**config.mk**
```make
export PLATFORM = ihp-sg13g2
export DESIGN_NAME = rx_sample_packer_flat
export DESIGN_NICKNAME = d
export VERILOG_FILES = /design/src/rtl/rx_sample_packer_if.sv /design/src/rtl/rx_sample_packer.sv /design/src/flat_wrapper.sv
export SDC_FILE = /design/constraint.sdc
export NUM_CORES = 1
export LEC_CHECK = 0
export ABC_AREA = 1
export ABC_CLOCK_PERIOD_IN_PS = 2100
export BUFFER_PORTS_ARGS = -buffer_cell sg13g2_buf_2
export CELL_PAD_IN_SITES_DETAIL_PLACEMENT = 1
export CELL_PAD_IN_SITES_GLOBAL_PLACEMENT = 1
export CORE_ASPECT_RATIO = 2
export CORE_MARGIN = 22
export CORE_UTILIZATION = 40
export CTS_CLUSTER_DIAMETER = 150
export DETAILED_ROUTE_END_ITERATION = 16
export GPL_ROUTABILITY_DRIVEN = 0
export GPL_TIMING_DRIVEN = 0
export PLACE_DENSITY_LB_ADDON = 0.3
export SETUP_SLACK_MARGIN = 0.02
export SLEW_MARGIN = 20
export SYNTH_ARGS = -nofsm -noshare
export SYNTH_HDL_FRONTEND = slang
export SYNTH_SLANG_ARGS = --single-unit
export TNS_END_PERCENT = 30
```
**constraint.sdc**
```tcl
create_clock -name rx_clk -period 2.1 [get_ports rx_clk]
set_clock_uncertainty 0.2 [all_clocks]
set_input_delay 0.21 -clock rx_clk [delete_from_list [all_inputs] [get_ports rx_clk]]
set_output_delay 0.21 -clock rx_clk [all_outputs]
set_load 0.03 [all_outputs]
```
**src/rtl/rx_sample_packer_if.sv**
```systemverilog
// Write-side bundle between the rx sample packer and the rx FIFO.
// The packer drives data/request; the FIFO returns its full flag.
interface rx_sample_packer_if;
   logic [31:0] fifo_data;
   logic        fifo_wrreq;
   logic        fifo_full;

   modport master (
      output fifo_data,
      output fifo_wrreq,
      input  fifo_full
   );

   modport slave (
      input  fifo_data,
      input  fifo_wrreq,
      output fifo_full
   );
endinterface

```
**src/rtl/rx_sample_packer.sv**
```systemverilog
// Captures enabled channel samples per strobe, serializes them into
// half-words and packs pairs into 32-bit FIFO words with loss tracking.
module rx_sample_packer (
   input  logic                        rx_clk,
   input  logic                        reset,
   input  logic                        clear_status,
   input  logic [3:0]                  channels,
   input  logic [15:0]                 ch_0,
   input  logic [15:0]                 ch_1,
   input  logic [15:0]                 ch_2,
   input  logic [15:0]                 ch_3,
   input  logic                        rxstrobe,
   rx_sample_packer_if.master          fifo,
   output logic                        rx_overrun,
   output logic [15:0]                 dropped_words,
   output logic [15:0]                 debug_bus
);

   logic [15:0] hold_q [4];
   logic [15:0] hold_d [4];
   logic [3:0]  pending_q, pending_d;
   logic [15:0] acc_lo_q, acc_lo_d;
   logic        half_valid_q, half_valid_d;
   logic [31:0] fifo_data_q, fifo_data_d;
   logic        fifo_wrreq_q, fifo_wrreq_d;
   logic        overrun_q, overrun_d;
   logic [15:0] dropped_q, dropped_d;

   logic [1:0]  sel;
   logic [15:0] hs;
   logic [3:0]  pend_clr;
   logic        any_pend;
   logic        one_left;
   logic        strobe_v;
   logic        accept;
   logic        reject;
   logic        lost_word;
   logic [1:0]  loss_cnt;
   logic [15:0] drop_base;
   logic [16:0] drop_sum;

   // lowest set pending bit wins: scan high to low, last hit sticks
   always_comb begin
      sel = 2'd0;
      for (int i = 3; i >= 0; i--) begin
         if (pending_q[i]) sel = i[1:0];
      end
   end

   assign hs        = hold_q[sel];
   assign pend_clr  = pending_q & ~(4'b0001 << sel);
   assign any_pend  = |pending_q;
   assign one_left  = any_pend &&
                      ((pending_q & (pending_q - 4'd1)) == 4'd0);
   assign strobe_v  = rxstrobe && (|channels);
   assign accept    = strobe_v && (!any_pend || one_left);
   assign reject    = strobe_v && !accept;
   assign lost_word = any_pend && half_valid_q && fifo.fifo_full;
   assign loss_cnt  = {1'b0, reject} + {1'b0, lost_word};
   assign drop_base = clear_status ? 16'd0 : dropped_q;
   assign drop_sum  = {1'b0, drop_base} + {15'd0, loss_cnt};

   always_comb begin
      pending_d    = accept ? channels : pend_clr;
      hold_d       = hold_q;
      acc_lo_d     = acc_lo_q;
      half_valid_d = half_valid_q;
      fifo_data_d  = fifo_data_q;
      fifo_wrreq_d = 1'b0;
      if (accept) begin
         hold_d[0] = ch_0;
         hold_d[1] = ch_1;
         hold_d[2] = ch_2;
         hold_d[3] = ch_3;
      end
      if (any_pend) begin
         if (!half_valid_q) begin
            acc_lo_d     = hs;
            half_valid_d = 1'b1;
         end else begin
            fifo_data_d  = {hs, acc_lo_q};
            half_valid_d = 1'b0;
            fifo_wrreq_d = !fifo.fifo_full;
         end
      end
      // a loss on the clearing edge still leaves its mark
      overrun_d = (loss_cnt != 2'd0) || (overrun_q && !clear_status);
      dropped_d = drop_sum[16] ? 16'hFFFF : drop_sum[15:0];
   end

   always_ff @(posedge rx_clk) begin
      if (reset) begin
         for (int i = 0; i < 4; i++) hold_q[i] <= 16'd0;
         pending_q    <= 4'd0;
         acc_lo_q     <= 16'd0;
         half_valid_q <= 1'b0;
         fifo_data_q  <= 32'd0;
         fifo_wrreq_q <= 1'b0;
         overrun_q    <= 1'b0;
         dropped_q    <= 16'd0;
      end else begin
         for (int i = 0; i < 4; i++) hold_q[i] <= hold_d[i];
         pending_q    <= pending_d;
         acc_lo_q     <= acc_lo_d;
         half_valid_q <= half_valid_d;
         fifo_data_q  <= fifo_data_d;
         fifo_wrreq_q <= fifo_wrreq_d;
         overrun_q    <= overrun_d;
         dropped_q    <= dropped_d;
      end
   end

   assign fifo.fifo_data  = fifo_data_q;
   assign fifo.fifo_wrreq = fifo_wrreq_q;
   assign rx_overrun      = overrun_q;
   assign dropped_words   = dropped_q;
   assign debug_bus       = {pending_q, half_valid_q, fifo_wrreq_q,
                             fifo.fifo_full, overrun_q, dropped_q[7:0]};

endmodule

```
**src/flat_wrapper.sv**
```systemverilog
// flat-port wrapper written by rule: the top's interface ports become plain ports
module rx_sample_packer_flat 
  (rx_clk, reset, clear_status, channels, ch_0, ch_1, ch_2, ch_3, rxstrobe, rx_overrun, dropped_words, debug_bus, fifo_fifo_data, fifo_fifo_wrreq, fifo_fifo_full);
  rx_sample_packer_if fifo_i ();
  input  logic rx_clk;
  input  logic reset;
  input  logic clear_status;
  input  logic [3:0] channels;
  input  logic [15:0] ch_0;
  input  logic [15:0] ch_1;
  input  logic [15:0] ch_2;
  input  logic [15:0] ch_3;
  input  logic rxstrobe;
  output logic rx_overrun;
  output logic [15:0] dropped_words;
  output logic [15:0] debug_bus;
  output wire logic [$bits(fifo_i.fifo_data)-1:0] fifo_fifo_data;
  output wire logic [$bits(fifo_i.fifo_wrreq)-1:0] fifo_fifo_wrreq;
  input wire logic [$bits(fifo_i.fifo_full)-1:0] fifo_fifo_full;
  assign fifo_fifo_data = fifo_i.fifo_data;
  assign fifo_fifo_wrreq = fifo_i.fifo_wrreq;
  assign fifo_i.fifo_full = fifo_fifo_full;
  rx_sample_packer u_core (.rx_clk(rx_clk), .reset(reset), .clear_status(clear_status), .channels(channels), .ch_0(ch_0), .ch_1(ch_1), .ch_2(ch_2), .ch_3(ch_3), .rxstrobe(rxstrobe), .fifo(fifo_i), .rx_overrun(rx_overrun), .dropped_words(dropped_words), .debug_bus(debug_bus));
endmodule
```
==> results.txt, run 1 <==
The max-cap check violation count is 0. The layout cell share with drive strength beyond 1 came out at 0.196. The placed instances occupy a cell area of 14,000 um^2.

The initial antenna violation count came to 0. In this run the clock root is driven by a buf_8. Once routing completed, OpenROAD measured the worst setup slack at -106 ps. The register clock-pin slew on the reported worst setup and hold paths came out at 40 ps.

Input and output buffers added on the ports amount to 137. The checks that failed: fanout limit, setup timing. The cell type contributing the most total cell area after synthesis is dfrbpq_1. Measured in cells, the most critical reg-to-reg path has a length of 15. The core footprint came out at 28,300 um^2.

The global routing usage summed across all routing layers came out at 0.102. Detailed placement finished with a half-perimeter wire length of 24,300 um. The reg2reg setup slack is -110 ps.

The fraction of power consumed by the clock network is 0.424. The maximum number of buffers from clock root to sink came out at 3. The total overflow left after global routing is 0. The required arrival time at the worst endpoint came out at 2140 ps. The power share of the combinational group came out at 0.091. The number of global-route vias before repair is 6,752.

In the routed layout, each cell is associated on average with a via count of 5.59. The worst setup path is captured at a flip-flop. The average wire per standard cell came out at 30.3 um. Setup repair after global routing could not meet its margin everywhere. The maximum resistive drop on vdd is 0.00616 V. The commonest cells after synthesis are dfrbpq_1, o21ai_1, a21oi_1.

The routed wire length came out at 36,700 um. Of the synthesized area, sequential elements account for 0.580. The wire length of the first global-routing pass is 51,500 um. The worst setup path startpoint is u_core.pending_q[0]. The startpoint identified for the worst register-to-register timing path is u_core.pending_q[0]. The net count of the finished layout is 1,279.

Entering global routing, the biggest net connects 17 pins. The initial standard-cell utilization of the core came out at 0.402. The maximum frequency from static timing analysis is 453 MHz. The routed layout has 6,767 vias.

In this run the tightest slew margin relative to its limit is 0.882. The Metal2 demand-to-capacity share in global routing is 0.272. The final clock period utilization by the worst path came out at 1.05. The clock insertion delay at the later pin of the skew report is 380 ps. The setup slack after placement is -200 ps. The run finished, with violations left. The pre-antenna-repair detailed-routing pass consisted of 4 iterations.

The reported leakage power came out at 696 nW. The area fraction of the dominant cell type after synthesis came out at 0.580. The total number of placement rows is 63. The classification of the worst setup path is flip-flop to flip-flop. The total of warnings raised by yosys is 1. The number of max-slew violations in the final report was 0. The number of hold-slack violations in the final timing report came to 0. The global routing stage identified its most utilized layer as Metal2. TritonCTS built the clock tree.

The detailed router's first-iteration violation count came out at 376. Sorting the synthesized cells by area gives the leading types as dfrbpq_1, o21ai_1, a21oi_1, nand2_1, inv_1. The global-route track usage on Metal4 is 0.00349.

The arrival time of the worst setup path is 2240 ps. The path class of the lowest-slack min-delay path is flip-flop to flip-flop. The number of endpoints failing setup at the final stage came out at 15. The terminus of the critical flop-to-flop path is u_core.dropped_words[11]. Averaged over all synthesized cells, the footprint is 15.9 um^2.

The maximum fanout count along the critical path came out at 5. Synthesis handed over a netlist of 717 instances. The post-synthesis instance area is 11,400 um^2. The antenna cell count came out at 0. The most common cell in the synthesized netlist is dfrbpq_1. The number of buffers created by CTS came out at 49. The number of tapcells came out at 0. The number of distinct library cells after synthesis is 26.

The number of max-fanout violations in the final report came out at 1. 139 I/O pins were placed. In this run the horizontal extent of the chip is 163 um.

The cell area power density came out at 450 nW/um^2. The part of the total power dissipated in sequential elements came out at 0.485. The most frequently used flop master after synthesis is dfrbpq_1. The post-route standard cell area excluding fillers came out at 17,100 um^2. The routed design could run at a clock period as short as 2210 ps. Synthesis inferred 135 register bits. The critical path ends at u_core.dropped_words[11]. The worst setup path is launched from a flip-flop. The internal power component came out at 0.00621 W. The relative area change from synthesis to final layout is 50.2%. The final total negative setup slack came out at -813 ps. The switching power came out at 0.00151 W.

The maximum level of the CTS H-tree is 5. In this run the remaining antenna-violating nets after routing total 0. For the pin with the worst max-slew slack, the measured transition is 297 ps. The die span in y came out at 283 um. The proportion of total power due to net switching is 0.195. The CTS sink count came out at 135.

Summing internal, switching and leakage power gives 0.00772 W. For this run, design rule violations remaining after detail routing come to 0. The final-layout fill cell count is 1,901. The die covers 46,200 um^2. The routing usage on Metal3 is 0.146.
-- placed cells by master, fill, tap and decap left out --
| cell type | count |
|---|---|
| nand2_1 | 89 |
| nor2_2 | 4 |
| dfrbpq_1 | 131 |
| nand4_1 | 4 |
| dlygate4sd3_1 | 71 |
| nor2_1 | 12 |
| buf_16 | 17 |
| dfrbpq_2 | 4 |
| nor2b_1 | 7 |
| nand2_2 | 11 |
| buf_2 | 143 |
| a21oi_1 | 105 |
| buf_1 | 144 |
| nand2b_1 | 1 |
| xnor2_1 | 5 |
| a21o_1 | 1 |
| a21oi_2 | 14 |
| nor3_2 | 5 |
| dlygate4sd2_1 | 1 |
| buf_8 | 34 |
| inv_2 | 2 |
| or2_1 | 1 |
| buf_4 | 1 |
| nand3_1 | 5 |
| a22oi_1 | 16 |
| inv_1 | 112 |
| nor2b_2 | 2 |
| and3_1 | 2 |
| o21ai_1 | 132 |
| tiehi | 135 |
-- per-stage QoR --
step / util / hold WS, ps / instances
CTS: 0.597 / 88.4 / 1191
global placement: 0.481 / 77.3 / 988
floorplan: - / 65.9 / 851
global route: 0.605 / 102 / 1211
finish: 0.605 / 86.5 / 1211
detailed placement: 0.492 / 80.4 / 1034
-- per-layer routing --
layer,share of wire,routed length [um]
Metal2,0.53,19600
Metal4,0.058,2130
Metal3,0.41,15000
Metal5,0.00011,4
-- worst max-delay path, stage by stage (launching register included) --
cell      delay, ps
dfrbpq_2        240
nor2_2           90
nor2b_2          80
nor2b_2          50
nand2_2          50
nand2_2          80
nor2_2           90
a21oi_2          50
nor3_2          130
buf_2           120
nand4_1         180
nor3_2          230
nand4_1         240
buf_1           120
nand2_2          40
a21oi_2          60
-- cells by family after synthesis --
family                 count (synthesis)  share of synthesized area
AO/OA/AOI/OAI                        268                      0.221
buffers and inverters                165                     0.0902
AND/OR/NAND/NOR                      143                      0.102
flip-flops                           135                      0.580
XOR/XNOR                               5                    0.00636
other                                  1                   0.000636
-- cell type report --
class	count	area, um^2	area share
inverters	107	586	0.0342
clock inverters	7	38.1	0.00222
tie cells	135	980	0.0572
clock buffers	49	1500	0.0878
plain buffers	58	445	0.0259
flip-flops and latches	135	6620	0.386
multi-input cells	416	3810	0.222
repair buffers	304	3160	0.184
-- power groups by stage --
| stage | Combinational, W | Clock [W] | Sequential [W] |
|---|---|---|---|
| finish | 0.000699 | 0.00327 | 0.00375 |
| global placement | 0.000515 | 0 | 0.00376 |
| CTS | 0.000665 | 0.00327 | 0.00374 |
| detailed placement | 0.000573 | 0 | 0.00377 |
| global route | 0.000765 | 0.00341 | 0.00375 |
| floorplan | 0.000300 | 0 | 0.00377 |
-- registers in the layout, indices dropped and copies added, names as in the netlist --
register	cells
u_core.acc_lo_q	16
u_core.dropped_words	16
u_core.fifo.fifo_data	32
u_core.fifo.fifo_wrreq	1
u_core.half_valid_q	1
u_core.hold_q	64
u_core.pending_q	4
u_core.rx_overrun	1
-- worst min path at each step --
| stage | from | end | slack (ps) | cells after the start |
|---|---|---|---|---|
| after global placement | u_core.hold_q[60] | u_core.hold_q[60] | 80 | 2 |
| after CTS | u_core.fifo.fifo_data[10] | u_core.fifo.fifo_data[10] | 90 | 2 |
| after global routing | u_core.hold_q[45] | u_core.hold_q[45] | 100 | 2 |
| after floorplan | fifo_fifo_full | u_core.fifo.fifo_wrreq | 70 | 1 |
| final | u_core.fifo.fifo_data[10] | u_core.fifo.fifo_data[10] | 90 | 2 |
| after detailed placement | u_core.fifo.fifo_data[10] | u_core.fifo.fifo_data[10] | 80 | 2 |
-- repair_timing --
| action | 4_1_cts | 5_1_grt |
|---|---|---|
| endpoints found under the setup margin | 8 | 24 |
| setup buffers | 29 | 29 |
| hold buffers | 72 | 0 |
| endpoints found under the hold margin | 77 | 0 |
| pin swaps | 6 | 18 |
| gates resized for setup | 8 | 20 |
Note: power is estimated with default switching activity, not from simulation.
==> run 2: changes to the inputs <==
--- a/config.mk
+++ b/config.mk
@@ -12,7 +12,7 @@
 export CELL_PAD_IN_SITES_GLOBAL_PLACEMENT = 1
 export CORE_ASPECT_RATIO = 2
 export CORE_MARGIN = 22
-export CORE_UTILIZATION = 40
+export CORE_UTILIZATION = 43
 export CTS_CLUSTER_DIAMETER = 150
 export DETAILED_ROUTE_END_ITERATION = 16
 export GPL_ROUTABILITY_DRIVEN = 0
==> results.txt, run 2 (synthesized netlist as in run 1, its figures left out) <==
Once placement finished, the instance area stood at 14,000 um^2. The core footprint came out at 26,000 um^2. The area growth from synthesis to layout is 48.8%. The cell area power density came out at 456 nW/um^2. The final-stage net count is 1,255.

The half-perimeter wire length after detailed placement is 24,900 um. The initial antenna violation count was 0. The register with the most flip-flops in the layout has 64 of them. The routed via count divided by cell count is 5.94. Entering global routing, the biggest net connects 17 pins. The launching element type of the critical path is a flip-flop. The most frequent cell on the critical path is nand2_2. The wire length of the first global-routing pass is 53,100 um. Dividing the final minimum period by the clock period gives 1.07. The number of tapcells came out at 0.

The total design power is 0.00774 W. The maximum resistive drop on vdd came out at 0.0140 V. The final-layout fill cell count is 1,731.

The delay of the slowest critical-path stage is 220 ps. For this configuration, the core starts out at a cell density of 0.438. The maximum fanout count along the critical path came out at 6. The leading cell type in the layout, fill and taps excluded is buf_2. The die span in y is 274 um. The number of buffers created by CTS is 49. The global routing usage summed across all routing layers came out at 0.111. The routed wire length came out at 40,000 um. The total number of placement rows is 60. In this design, the largest share of critical-path delay is due to simple AND/OR/NAND/NOR gates. The via count is 7,051. The antenna violation net count after detailed routing is 0.

The number of top-level design ports came out at 139. The total die area came out at 43,700 um^2. The setup slack of the critical path after layout is -149 ps. STA puts the critical path data required time at 2140 ps. The number of max-slew violations in the final report is 0. The clock insertion delay at the later pin of the skew report came out at 370 ps.

After global routing the overflow that remains totals 0. The classification of the worst setup path is flip-flop to flip-flop. Setup violations remaining at the end of the flow were counted as 16.

Once placement completed, the tool counted placed cells totaling 1,034. The worst pin sits at a relative slew slack of 0.888. The number of hold-slack violations in the final timing report is 0.

The number of cells on the worst reg-to-reg path is 16. The non-filler instance count after layout is 1,187. The maximum frequency from static timing analysis came out at 445 MHz. The top cell types in the final layout, fill and taps aside, are buf_2, tiehi, o21ai_1, dfrbpq_1, buf_1. Max-cap violations in this run came to 0. The post-layout minimum cycle time came out at 2250 ps. Setup repair after global routing could not meet its margin everywhere.

The finished cells cover 17,000 um^2. The maximum number of buffers from clock root to sink is 3. The reported leakage power came out at 558 nW.

The number of search-and-repair iterations in the first detailed-routing pass is 5. The flow ran to the end, but the final reports show violations. The layout cell share with drive strength beyond 1 is 0.200. The final reports fail on fanout limit, setup timing. The clock net in this run drives a total of 135 sinks. The register clock-pin slew on the reported worst setup and hold paths is 30 ps. The arrival time of the worst setup path is 2290 ps. After detailed routing, the average wire length per cell comes to 33.7 um. The H-tree generated during clock tree synthesis spans 5 levels. Traced cell by cell, the critical path runs through nor2_2, nor2b_2, nor2b_1, nand2_2, nand2_2, nand2_2, a21oi_2, nor3_2, buf_1, nand4_1, buf_2, nor3_2, nand4_1, nand2_1, nand2_1, a21oi_2. The number of max-fanout violations in the final report came out at 1. The slowest cell on the critical path is nand4_1. The number of global-route vias before repair is 6,842. The worst hold path cell count came out at 2. The smallest hold slack came out at 83.9 ps. The setup slack after placement came out at -308 ps. The path class of the tightest hold or removal check is flip-flop to flip-flop. The depth of the critical timing path with buffers and inverters included came out at 16.

The DRC violation count after routing came out at 0. The number of buffers and inverters on the critical path is 2. The TritonCTS clock tree is done.

The top register by number of flip-flops is u_core.hold_q. From left edge to right edge, the die measures 159 um. The antenna cell count is 0. The total of buffers placed on input and output ports came out at 137. The slew at the pin closest to its max-slew limit came out at 282 ps. The kind of capture point of the worst setup path is a flip-flop. The master cell of the clock root buffer is buf_8. The detailed router's first-iteration violation count came out at 562.
-- run 2: cell count changes in the layout (fill, tap and decap cells not counted) --
| cell | delta |
|---|---|
| nor2b_2 | -1 |
| dlygate4sd2_1 | -1 |
| buf_1 | -27 |
| inv_2 | -1 |
| nor2b_1 | +1 |
| buf_2 | +1 |
| dlygate4sd3_1 | +2 |
| inv_1 | +1 |
| buf_4 | +1 |
-- run 2: worst min-delay path, stage by stage (launching register included) --
cell and delay [ps]:
dfrbpq_1 170, nand2_1 40, o21ai_1 40
-- run 2: final timing paths --
kind                                 start                       end  slack, ps
setup / recovery       u_core.pending_q[0]  u_core.dropped_words[12]       -150
hold / removal    u_core.fifo.fifo_data[7]  u_core.fifo.fifo_data[7]         80
setup reg to reg       u_core.pending_q[0]  u_core.dropped_words[12]       -150
hold reg to reg   u_core.fifo.fifo_data[7]  u_core.fifo.fifo_data[7]         80
-- run 2: repair_timing --
action / in CTS / in global routing
resized for setup: 7 / 18
hold buffers: 73 / 0
setup buffers: 12 / 14
endpoints found under the setup margin: 10 / 53
hold endpoints to repair: 80 / 0
pin swaps: 11 / 12
-- run 2: per-stage QoR --
step	util	TNS [ps]
floorplan	-	0
CTS	0.646	0
global placement	0.524	0
detailed placement	0.536	-2590
finish	0.653	-908
global route	0.653	-3100
-- run 2: cell type report --
type                    count  area [um^2]  area share
clock buffers              49         1500      0.0886
repair buffers            280         3000       0.177
multi-input cells         416         3810       0.224
clock inverters             7         38.1     0.00224
inverters                 107          584      0.0344
tie cells                 135          980      0.0577
flip-flops and latches    135         6620       0.390
plain buffers              58          445      0.0262
-- run 2: metal layers --
layer	global-route usage	wire length (um)	vias up
Metal3	0.137	13700	381
Metal2	0.317	22700	3401
Metal5	0	19	-
Metal1	-	-	3267
Metal4	0.0119	3660	2
-- run 2: power by group --
part	switching (W)	internal (W)
sequential	0.0000524	0.00369
clock	0.00101	0.00227
combinational	0.000461	0.000253
